===== src/rtl/alu_ctrl_pkg.sv =====
// Shared encodings for the multicycle ALU control block: aluop/funct values,
// ALU operation codes and the sequencer state type.
package alu_ctrl_pkg;

  localparam int unsigned CODE_W = 3;

  localparam logic [1:0] AOP_ADD   = 2'b00;
  localparam logic [1:0] AOP_SUB   = 2'b01;
  localparam logic [1:0] AOP_RTYPE = 2'b10;
  localparam logic [1:0] AOP_RSVD  = 2'b11;

  localparam logic [5:0] F_ADD   = 6'b100000;
  localparam logic [5:0] F_SUB   = 6'b100010;
  localparam logic [5:0] F_AND   = 6'b100100;
  localparam logic [5:0] F_OR    = 6'b100101;
  localparam logic [5:0] F_SLT   = 6'b101010;
  localparam logic [5:0] F_MULTU = 6'b011001;
  localparam logic [5:0] F_DIVU  = 6'b011011;
  localparam logic [5:0] F_MFHI  = 6'b010000;
  localparam logic [5:0] F_MFLO  = 6'b010010;
  localparam logic [5:0] F_MULT  = 6'b011000;
  localparam logic [5:0] F_DIV   = 6'b011010;

  localparam logic [CODE_W-1:0] ALU_ADD = 3'b010;
  localparam logic [CODE_W-1:0] ALU_SUB = 3'b110;
  localparam logic [CODE_W-1:0] ALU_AND = 3'b000;
  localparam logic [CODE_W-1:0] ALU_OR  = 3'b001;
  localparam logic [CODE_W-1:0] ALU_SLT = 3'b111;

  // SFIX is only reachable when signed mul/div decoding is built in.
  typedef enum logic [2:0] {IDLE, MUL, DIV, FIN, SFIX} state_t;

endpackage


===== src/rtl/alu_control_mc_if.sv =====
// Bus between the main control/datapath and the multicycle ALU control block.
interface alu_control_mc_if #(
  parameter int unsigned WIDTH  = 32,
  parameter int unsigned CTRL_W = 3
);
  logic [5:0]        funct;
  logic [1:0]        aluop;
  logic              valid_in;
  logic [WIDTH-1:0]  a;
  logic [WIDTH-1:0]  b;
  logic [CTRL_W-1:0] alucontrol;
  logic              illegal;
  logic              busy;
  logic              stall;
  logic              done;
  logic [WIDTH-1:0]  hi;
  logic [WIDTH-1:0]  lo;
  logic [WIDTH-1:0]  mf_data;

  modport master (
    output funct, aluop, valid_in, a, b,
    input  alucontrol, illegal, busy, stall, done, hi, lo, mf_data
  );

  modport slave (
    input  funct, aluop, valid_in, a, b,
    output alucontrol, illegal, busy, stall, done, hi, lo, mf_data
  );
endinterface


===== src/rtl/muldiv_iter.sv =====
// Shared one-bit-per-cycle shift-add multiply / restoring divide datapath.
// Accumulator layout: {upper, lower} = {product hi, lo} or {remainder, quotient}.
module muldiv_iter #(
  parameter int unsigned WIDTH = 32
) (
  input  logic             clk,
  input  logic             reset_n,
  input  logic             load,
  input  logic             mode_mul,
  input  logic             step,
  input  logic [WIDTH-1:0] a_mag,
  input  logic [WIDTH-1:0] b_mag,
  output logic [WIDTH-1:0] acc_hi,
  output logic [WIDTH-1:0] acc_lo,
  output logic [WIDTH-1:0] nxt_hi_c,
  output logic [WIDTH-1:0] nxt_lo_c,
  output logic             last_c
);

  localparam int unsigned CNT_W = $clog2(WIDTH);
  localparam int unsigned ACC_W = 2 * WIDTH;

  logic [ACC_W-1:0] acc_q, acc_step;
  logic [WIDTH-1:0] opnd_q;
  logic             mul_q;
  logic [CNT_W-1:0] cnt_q;
  logic [WIDTH:0]   add_a, add_b;
  logic [WIDTH+1:0] sum;

  // One adder: add multiplicand for MUL, subtract divisor (carry = no borrow) for DIV.
  always_comb begin
    add_a = '0;
    add_b = '0;
    if (mul_q) begin
      add_a = {1'b0, acc_q[ACC_W-1:WIDTH]};
      add_b = acc_q[0] ? {1'b0, opnd_q} : '0;
    end else begin
      add_a = acc_q[ACC_W-1:WIDTH-1];
      add_b = ~{1'b0, opnd_q};
    end
    sum = {1'b0, add_a} + {1'b0, add_b} + (WIDTH+2)'(!mul_q);

    if (mul_q)
      acc_step = {sum[WIDTH:0], acc_q[WIDTH-1:1]};
    else if (sum[WIDTH+1])
      acc_step = {sum[WIDTH-1:0], acc_q[WIDTH-2:0], 1'b1};
    else
      acc_step = {acc_q[ACC_W-2:0], 1'b0};
  end

  assign acc_hi   = acc_q[ACC_W-1:WIDTH];
  assign acc_lo   = acc_q[WIDTH-1:0];
  assign nxt_hi_c = acc_step[ACC_W-1:WIDTH];
  assign nxt_lo_c = acc_step[WIDTH-1:0];
  assign last_c   = (cnt_q == CNT_W'(WIDTH - 1));

  always_ff @(posedge clk) begin
    if (!reset_n) begin
      acc_q  <= '0;
      opnd_q <= '0;
      mul_q  <= 1'b0;
      cnt_q  <= '0;
    end else if (load) begin
      acc_q  <= {{WIDTH{1'b0}}, a_mag};
      opnd_q <= b_mag;
      mul_q  <= mode_mul;
      cnt_q  <= '0;
    end else if (step) begin
      acc_q  <= acc_step;
      cnt_q  <= cnt_q + CNT_W'(1);
    end
  end

endmodule


===== src/rtl/alu_control_mc.sv =====
// Multicycle ALU control: aluop/funct decode plus iterative mul/div sequencer with HI/LO.
// Define SIGNED_MULDIV_EN to also decode MULT/DIV as two's-complement operations.
module alu_control_mc
  import alu_ctrl_pkg::*;
#(
  parameter int unsigned WIDTH  = 32,
  parameter int unsigned CTRL_W = 3
) (
  input logic             clk,
  input logic             reset_n,
  alu_control_mc_if.slave bus
);

  localparam int unsigned ACC_W = 2 * WIDTH;

  state_t             state_q, state_d;
  logic               busy_q, done_q, sgn_q, mul_q, neg_q_q, neg_r_q;
  logic [WIDTH-1:0]   hi_q, lo_q, hi_d, lo_d;
  logic [CODE_W-1:0]  code;
  logic               dec_ill, is_multu, is_divu, is_mfhi, is_mflo, is_mult, is_div;
  logic               req_mul, req_div, req_signed, b_zero, load, step;
  logic [WIDTH-1:0]   a_mag, b_mag, acc_hi, acc_lo, nxt_hi, nxt_lo;
  logic               last;
  logic [ACC_W-1:0]   prod;

  // Instruction decode
  always_comb begin
    code     = ALU_AND;
    dec_ill  = 1'b0;
    is_multu = 1'b0;
    is_divu  = 1'b0;
    is_mfhi  = 1'b0;
    is_mflo  = 1'b0;
    is_mult  = 1'b0;
    is_div   = 1'b0;
    case (bus.aluop)
      AOP_ADD: code = ALU_ADD;
      AOP_SUB: code = ALU_SUB;
      AOP_RTYPE: begin
        case (bus.funct)
          F_ADD:   code = ALU_ADD;
          F_SUB:   code = ALU_SUB;
          F_AND:   code = ALU_AND;
          F_OR:    code = ALU_OR;
          F_SLT:   code = ALU_SLT;
          F_MULTU: is_multu = 1'b1;
          F_DIVU:  is_divu  = 1'b1;
          F_MFHI:  is_mfhi  = 1'b1;
          F_MFLO:  is_mflo  = 1'b1;
`ifdef SIGNED_MULDIV_EN
          F_MULT:  is_mult  = 1'b1;
          F_DIV:   is_div   = 1'b1;
`endif
          default: dec_ill = 1'b1;
        endcase
      end
      default: dec_ill = 1'b1;
    endcase
  end

  assign req_mul    = bus.valid_in & (is_multu | is_mult);
  assign req_div    = bus.valid_in & (is_divu | is_div);
  assign req_signed = is_mult | is_div;
  assign b_zero     = (bus.b == '0);
  assign a_mag      = (req_signed & bus.a[WIDTH-1]) ? (~bus.a + WIDTH'(1)) : bus.a;
  assign b_mag      = (req_signed & bus.b[WIDTH-1]) ? (~bus.b + WIDTH'(1)) : bus.b;
  assign prod       = {acc_hi, acc_lo};

  assign bus.alucontrol = CTRL_W'(code);
  assign bus.illegal    = dec_ill & bus.valid_in;
  assign bus.stall      = busy_q & bus.valid_in &
                          (is_multu | is_divu | is_mult | is_div | is_mfhi | is_mflo);
  assign bus.mf_data    = is_mfhi ? hi_q : (is_mflo ? lo_q : '0);
  assign bus.busy       = busy_q;
  assign bus.done       = done_q;
  assign bus.hi         = hi_q;
  assign bus.lo         = lo_q;

  muldiv_iter #(.WIDTH(WIDTH)) u_iter (
    .clk      (clk),
    .reset_n  (reset_n),
    .load     (load),
    .mode_mul (req_mul),
    .step     (step),
    .a_mag    (a_mag),
    .b_mag    (b_mag),
    .acc_hi   (acc_hi),
    .acc_lo   (acc_lo),
    .nxt_hi_c (nxt_hi),
    .nxt_lo_c (nxt_lo),
    .last_c   (last)
  );

  // Sequencer next state; HI/LO only change on entry to FIN
  always_comb begin
    state_d = state_q;
    load    = 1'b0;
    step    = 1'b0;
    hi_d    = hi_q;
    lo_d    = lo_q;
    case (state_q)
      IDLE, FIN: begin
        state_d = IDLE;
        if (req_mul) begin
          state_d = MUL;
          load    = 1'b1;
        end else if (req_div) begin
          if (b_zero) begin
            state_d = FIN;
            hi_d    = bus.a;
            lo_d    = '1;
          end else begin
            state_d = DIV;
            load    = 1'b1;
          end
        end
      end
      MUL, DIV: begin
        step = 1'b1;
        if (last) begin
          if (sgn_q) begin
            state_d = SFIX;
          end else begin
            state_d = FIN;
            hi_d    = nxt_hi;
            lo_d    = nxt_lo;
          end
        end
      end
      SFIX: begin
        state_d = FIN;
        if (mul_q) begin
          {hi_d, lo_d} = neg_q_q ? (~prod + ACC_W'(1)) : prod;
        end else begin
          lo_d = neg_q_q ? (~acc_lo + WIDTH'(1)) : acc_lo;
          hi_d = neg_r_q ? (~acc_hi + WIDTH'(1)) : acc_hi;
        end
      end
      default: state_d = IDLE;
    endcase
  end

  always_ff @(posedge clk) begin
    if (!reset_n) begin
      state_q <= IDLE;
      busy_q  <= 1'b0;
      done_q  <= 1'b0;
      hi_q    <= '0;
      lo_q    <= '0;
      sgn_q   <= 1'b0;
      mul_q   <= 1'b0;
      neg_q_q <= 1'b0;
      neg_r_q <= 1'b0;
    end else begin
      state_q <= state_d;
      busy_q  <= (state_d == MUL) || (state_d == DIV) || (state_d == SFIX);
      done_q  <= (state_d == FIN);
      hi_q    <= hi_d;
      lo_q    <= lo_d;
      if (load) begin
        sgn_q   <= req_signed;
        mul_q   <= req_mul;
        neg_q_q <= req_signed & (bus.a[WIDTH-1] ^ bus.b[WIDTH-1]);
        neg_r_q <= req_signed & bus.a[WIDTH-1];
      end
    end
  end

endmodule


===== src/flat_wrapper.sv =====
// flat-port wrapper written by rule: the top's interface ports become plain ports
module alu_control_mc_flat import alu_ctrl_pkg::*;
#(
  parameter int unsigned WIDTH  = 32,
  parameter int unsigned CTRL_W = 3
)
  (clk, reset_n, bus_funct, bus_aluop, bus_valid_in, bus_a, bus_b, bus_alucontrol, bus_illegal, bus_busy, bus_stall, bus_done, bus_hi, bus_lo, bus_mf_data);
  alu_control_mc_if #(.WIDTH(WIDTH), .CTRL_W(CTRL_W)) bus_i ();
  input logic clk;
  input logic reset_n;
  input wire logic [$bits(bus_i.funct)-1:0] bus_funct;
  input wire logic [$bits(bus_i.aluop)-1:0] bus_aluop;
  input wire logic [$bits(bus_i.valid_in)-1:0] bus_valid_in;
  input wire logic [$bits(bus_i.a)-1:0] bus_a;
  input wire logic [$bits(bus_i.b)-1:0] bus_b;
  output wire logic [$bits(bus_i.alucontrol)-1:0] bus_alucontrol;
  output wire logic [$bits(bus_i.illegal)-1:0] bus_illegal;
  output wire logic [$bits(bus_i.busy)-1:0] bus_busy;
  output wire logic [$bits(bus_i.stall)-1:0] bus_stall;
  output wire logic [$bits(bus_i.done)-1:0] bus_done;
  output wire logic [$bits(bus_i.hi)-1:0] bus_hi;
  output wire logic [$bits(bus_i.lo)-1:0] bus_lo;
  output wire logic [$bits(bus_i.mf_data)-1:0] bus_mf_data;
  assign bus_i.funct = bus_funct;
  assign bus_i.aluop = bus_aluop;
  assign bus_i.valid_in = bus_valid_in;
  assign bus_i.a = bus_a;
  assign bus_i.b = bus_b;
  assign bus_alucontrol = bus_i.alucontrol;
  assign bus_illegal = bus_i.illegal;
  assign bus_busy = bus_i.busy;
  assign bus_stall = bus_i.stall;
  assign bus_done = bus_i.done;
  assign bus_hi = bus_i.hi;
  assign bus_lo = bus_i.lo;
  assign bus_mf_data = bus_i.mf_data;
  alu_control_mc #(.WIDTH(WIDTH), .CTRL_W(CTRL_W)) u_core (.clk(clk), .reset_n(reset_n), .bus(bus_i));
endmodule

===== config.mk =====
export PLATFORM = asap7
export DESIGN_NAME = alu_control_mc_flat
export DESIGN_NICKNAME = d
export VERILOG_FILES = /design/src/rtl/alu_ctrl_pkg.sv /design/src/rtl/alu_control_mc_if.sv /design/src/rtl/muldiv_iter.sv /design/src/rtl/alu_control_mc.sv /design/src/flat_wrapper.sv
export SDC_FILE = /design/constraint.sdc
export NUM_CORES = 1
export LEC_CHECK = 0
export BUFFER_PORTS_ARGS = -buffer_cell BUFx4_ASAP7_75t_R
export CAP_MARGIN = 5
export CORE_AREA = 1 1 24.6 24.8
export CORNER = TC
export DETAILED_ROUTE_END_ITERATION = 8
export DIE_AREA = 0 0 25.6 25.8
export GPL_TIMING_DRIVEN = 0
export SYNTH_ARGS = -nofsm -noshare
export SYNTH_HDL_FRONTEND = slang
export SYNTH_SLANG_ARGS = --single-unit

===== constraint.sdc =====
# times in ps, capacitances in fF
create_clock -name clk -period 1085 [get_ports clk]
set_input_delay 162.75 -clock clk [delete_from_list [all_inputs] [get_ports clk]]
set_output_delay 162.75 -clock clk [all_outputs]
set_load 2 [all_outputs]

# Word-level counts from Yosys, hierarchy flattened
# Cells that the tools add are included.
# word_totals
reg_bits	171
# op_classes
add_sub_neg	3
n_eq_ne	24
n_mux	41
n_bitwise	10
reduce_logical	14
# ops
cell	n
$mux 32	13
$pmux 32 s3	2
$mux 64	2
$mux 33	2
$add 33x33->34	1
$add 34x1->34	1
$not 32->33	1
$logic_not 32->1	1
$eq 6x6->1 const B	5
$eq 6x5->1 const B	4
$pmux 3 s3	2
$mux 1	15
$eq 3x2->1 const B	4
$pmux 3 s4	1
$mux 3	3
$reduce_or 9->1	1
$reduce_or 2->1	4
$eq 3x1->1 const B	2
$eq 3x3->1 const B	2
$ne 2x1->1 const B	3
$add 5x1->5 const B	1
$and 1x1->1	5
$eq 5x5->1 const B	1
$reduce_and 5->1	1
12 further kinds	15

# Longest topological paths before layout
# logic_depth
word_depth	10
ltp_mapped	16
mapped_depth_nobuf	12

# By module
# A second synthesis with hierarchy kept.
# unflattened
hier_cells	1893
area_unflattened_um2	218.554
# modules_own_cells
mod	n_inst	cells_each	area_per_inst_um2
muldiv_iter	1	1389	156.881
alu_control_mc	1	504	61.673

# Worst setup path before layout
# OpenSTA, ideal clock, no wires.
# synth_timing
path_type	register to register
start	register u_core.u_iter.acc_q[0]
end	register u_core.hi_q[26], in the netlist u_core.bus.hi[26]
setup_ps	6.8
arrival_ps	489.2
required_time_ps	1078.2
path_slack_ps	589.1
stages_incl_launch_ff	15
synth_period_minus_slack_ps	495.9
cell_sequence	DFFHQNx1 -> BUFx6f -> BUFx3 -> OR2x2 -> OAI21x1 -> FAx1 -> OR5x1 -> AO211x2 -> AO21x1 -> AO21x1 -> OR4x1 -> AND3x1 -> XNOR2x1 -> AO222x2 -> OA211x2
# synth_via
elab_chain_cells	8
# synth_lines
item	line	text
from (decl)	muldiv_iter.sv:23	logic [ACC_W-1:0] acc_q, acc_step;
from (signal assigned)	muldiv_iter.sv:64	acc_q <= {{WIDTH{1'b0}}, a_mag};
from (signal assigned)	muldiv_iter.sv:69	acc_q <= acc_step;
$mux 32 *	muldiv_iter.sv:36	add_b = acc_q[0] ? {1'b0, opnd_q} : '0;
$mux 33 *	muldiv_iter.sv:34	if (mul_q) begin
$add 33x33->34 *	muldiv_iter.sv:41	sum = {1'b0, add_a} + {1'b0, add_b} + (WIDTH+2)'(!mul_q);
$add 34x1->34 *	muldiv_iter.sv:41	
$mux 64	muldiv_iter.sv:45	else if (sum[WIDTH+1])
$mux 64 *	muldiv_iter.sv:43	if (mul_q)
$mux 32 *	alu_control_mc.sv:120	if (last) begin
$pmux 32 s3 *	alu_control_mc.sv:101	case (state_q)
to (signal assigned)	alu_control_mc.sv:158	hi_q <= hi_d;
to (decl)	alu_control_mc.sv:18	logic [WIDTH-1:0] hi_q, lo_q, hi_d, lo_d;
# Mark *: on every way between the ends. The rest lies on a longest branch, timed or not. The select of a mux whose other input is x is not followed.
# A chain may end at the register's enable or synchronous reset.

# Final worst setup path
# Ends and elaborated chain as after synthesis.

==> results.sh <==
export IMPL_switchingPower_w=0.0001208
export IMPL_fin_nets=2051
export IMPL_ys_warn_count=1
export IMPL_cts_max_level=4
export IMPL_drcViolationCount=0
export IMPL_cts_buffers=17
export IMPL_syn_avg_cell_area_um2=0.1172
export IMPL_synthSimpleGateAreaFrac=0.2577
export IMPL_worst_slack_ps=507.0
export IMPL_overflow=0
export IMPL_synth_compound_area_frac=0.3526
export IMPL_cp_data_arrival_time_ps=654
export IMPL_postCtsSetupBuffers=0
export IMPL_fin_crit_ps=578.0
export IMPL_synth_cells=1780
export IMPL_p_seq_frac=0.405
export IMPL_synthArstFlopShare=0
export IMPL_hpwl_mm=5.604
export IMPL_vias=18380
export IMPL_routed_wl_mm=6.945
export IMPL_ant_nets=0
export IMPL_synthAdderAreaFrac=0.007895
export IMPL_chipWidth_um=25.60
export IMPL_vdd_drop_max_v=0.001046
export IMPL_period_share=0.5327
export IMPL_start_util=0.3773
export IMPL_clk_latency_ps=85
export IMPL_critical_path_max_fanout=10
export IMPL_clock_sinks=170
export IMPL_pin_count=178
export IMPL_tightestPinTransition_ps=105.5
export IMPL_final_max_slew_viol_count=0
export IMPL_syn_num_nets=1856
export IMPL_synth_area_um2=208.7
export IMPL_hold_class="flop to flop"
export IMPL_synth_xor_area_frac=0.04185
export IMPL_grtUsageTotal=0.1232
export IMPL_io_buffers=176
export IMPL_setup_viol=0
export IMPL_relSlewSlack=0.6705
export IMPL_seq_area_um2=49.57
export IMPL_die_h_um=25.80
export IMPL_combPwrFrac=0.119
export IMPL_place_gp_congestion=0.6158
export IMPL_multiInputGateArea_um2=137.8
export IMPL_root_buffer="BUFx8"
export IMPL_fmax_mhz=1730
export IMPL_synth_comb_area_leader="compound AO/OA/AOI/OAI gates"
export IMPL_synth_seq_cells=170
export IMPL_clkSlewWorstSetupHoldPaths_ps=18
export IMPL_tritoncts="done"
export IMPL_viasPerCell=8.500
export IMPL_rsz0062_at_grt="false"
export IMPL_cp_required_ps=1161
export IMPL_grt_pass1_wl_mm=9.814
export IMPL_dieArea_um2=660.5
export IMPL_row_count=87
export IMPL_power_frac_clock=0.475
export IMPL_ctsLongestPathBuffers=2
export IMPL_grt_max_degree=17
export IMPL_dr_pass1_iters=4
export IMPL_wl_per_cell_um=3.212
export IMPL_cts_hold_buffers=0
export IMPL_maxCapViolations=0
export IMPL_fill_cells=2868
export IMPL_startpoint_type="flop"
export IMPL_final_layout_size_suffix_gt1_frac=0.4256
export IMPL_core_um2=553.0
export IMPL_synth_distinct_cells=43
export IMPL_critical_path_class="flop to flop"
export IMPL_yosys_most_used_dff="DFFHQNx1"
export IMPL_finalHoldViolCount=0
export IMPL_grt_pass1_vias=15620
export IMPL_dp_slack_ps=498.9
export IMPL_power_density_mw_per_mm2=1924
export IMPL_first_iter_violations=452
export IMPL_p_int_w=0.0003400
export IMPL_end_kind="flop"
export IMPL_syn_to_final_growth_pct=14.87
export IMPL_power_switching_share=0.2620
export IMPL_clock_skew_ps=9.159
export IMPL_yosysSeqAreaShare=0.2375
export IMPL_leakagePower_nw=275.0
export IMPL_status="finished clean"
export IMPL_n_antenna_cell=0
export IMPL_cts_resized=0
export IMPL_fin_setup_tns_ps=0
==> sequential cells by signal, summed over array words and instances (netlist names) <==
signal	cells
u_core.bus.busy	1
u_core.bus.done	1
u_core.bus.hi	32
u_core.bus.lo	32
u_core.mul_q	1
u_core.state_q	2
u_core.u_iter.acc_q	64
u_core.u_iter.cnt_q	5
u_core.u_iter.opnd_q	32
==> final timing paths <==
check                           slack, ps                                start  depth (start not counted)                             end
worst max register to register        507  u_core.u_iter.acc_q[0]$_SDFFE_PN0P_                         14  u_core.bus.hi[26]$_SDFFE_PN0P_
worst min register to register         60       u_core.bus.hi[12]$_SDFFE_PN0P_                          1  u_core.bus.hi[12]$_SDFFE_PN0P_
worst min-delay path                   60       u_core.bus.hi[12]$_SDFFE_PN0P_                          1  u_core.bus.hi[12]$_SDFFE_PN0P_
worst max-delay path                  507  u_core.u_iter.acc_q[0]$_SDFFE_PN0P_                         14  u_core.bus.hi[26]$_SDFFE_PN0P_
==> critical path: stages (launching register included) <==
cell      delay [ps]
DFFHQNx1          76
BUFx6f            37
BUFx3             34
OR2x2             34
OAI21x1           27
FAx1              35
OR5x1             52
AO211x2           32
AO21x1            28
AO21x1            36
OR4x1             43
AND3x1            23
XNOR2x1           27
AO222x2           47
OA211x2           32
==> cells in the final DEF, fill, tap and decap left out, types with 40 or more instances in the layout <==
cell type	Yosys	routed
AO22x1	51	51
BUFx4	0	176
AO221x1	48	48
AND3x1	51	51
AND2x2	104	104
OR4x1	56	56
OA21x2	113	113
NOR2x1	55	55
XNOR2x2	40	40
OA211x2	110	110
DFFHQNx1	170	170
AO21x1	137	137
OR2x2	48	48
OR3x1	70	70
NAND2x1	126	126
INVx1	200	200
BUFx2	141	141
==> cells by family (layout without fill, tap and decap cells) <==
kind of cell / count (synthesis) / in the layout
xor+xnor: 54 / 54
fa+ha+maj: 12 / 12
compound gates: 610 / 610
simple gates: 571 / 571
flops: 170 / 170
buf+inv: 363 / 571
==> per-stage QoR <==
step,hold slack [ps],area [µm²],instances,utilization,power (W)
4_1_cts,59.47,239.7,2162,0.4334,0.0004615
5_1_grt,60.88,239.7,2162,0.4334,0.0004695
6_report,59.68,239.7,2162,0.4334,0.0004612
3_5_place_dp,59.24,231.7,2130,0.4190,0.0002472
2_1_floorplan,56.31,208.7,1780,-,0.0002306
3_3_place_gp,58.28,231.7,2130,0.4190,0.0002468
==> power by group through the flow <==
stage / logic [W] / registers (W) / clock network, W
6_report: 0.0000551 / 0.000187 / 0.000219
2_1_floorplan: 0.0000378 / 0.000193 / 0
3_5_place_dp: 0.0000543 / 0.000193 / 0
5_1_grt: 0.0000567 / 0.000187 / 0.000226
4_1_cts: 0.0000545 / 0.000187 / 0.000220
3_3_place_gp: 0.0000540 / 0.000193 / 0
==> synthesized netlist by cell type, types with 7 or more instances <==
library cell	n	area share
AOI22x1	11	0.0077
OAI21x1	37	0.021
BUFx3	15	0.0063
DFFHQNx1	170	0.24
OR3x1	70	0.029
AO221x1	48	0.034
AND4x1	17	0.0083
AND2x2	104	0.044
NOR2x1	55	0.023
AO32x1	8	0.0045
OR4x1	56	0.027
OA31x2	17	0.018
AND3x1	51	0.021
XOR2x2	9	0.0069
OR2x2	48	0.020
NOR3x1	15	0.012
BUFx2	141	0.049
AOI221x1	20	0.020
OR5x1	7	0.0039
OA211x2	110	0.061
AO21x1	137	0.057
XNOR2x2	40	0.031
BUFx6f	7	0.0049
AOI21x1	24	0.013
NAND2x1	126	0.053
INVx1	200	0.042
NAND3x1	19	0.015
AO22x1	51	0.032
MAJx2	11	0.0069
OA21x2	113	0.055
==> area by class of cell <==
| type | instances | share of cell area |
|---|---|---|
| buffer | 163 | 0.05261 |
| clock buffer | 22 | 0.02603 |
| clock inverter | 10 | 0.007299 |
| inverter | 200 | 0.03649 |
| multi-input combinational | 1247 | 0.5747 |
| sequential | 170 | 0.2068 |
| tap | 174 | 0.02117 |
| timing repair buffer | 176 | 0.07493 |
==> routing by layer <==
metal / GRT usage / vias up / wire [µm]
M7: 0 / - / 0
M6: 0 / 0 / 2
M5: 0.02091 / 4 / 153
M4: 0.03810 / 135 / 839
M3: 0.2433 / 1434 / 3263
M2: 0.2965 / 10090 / 2687
M1: - / 6714 / -
No activity file was read; power rests on OpenSTA's default activity.
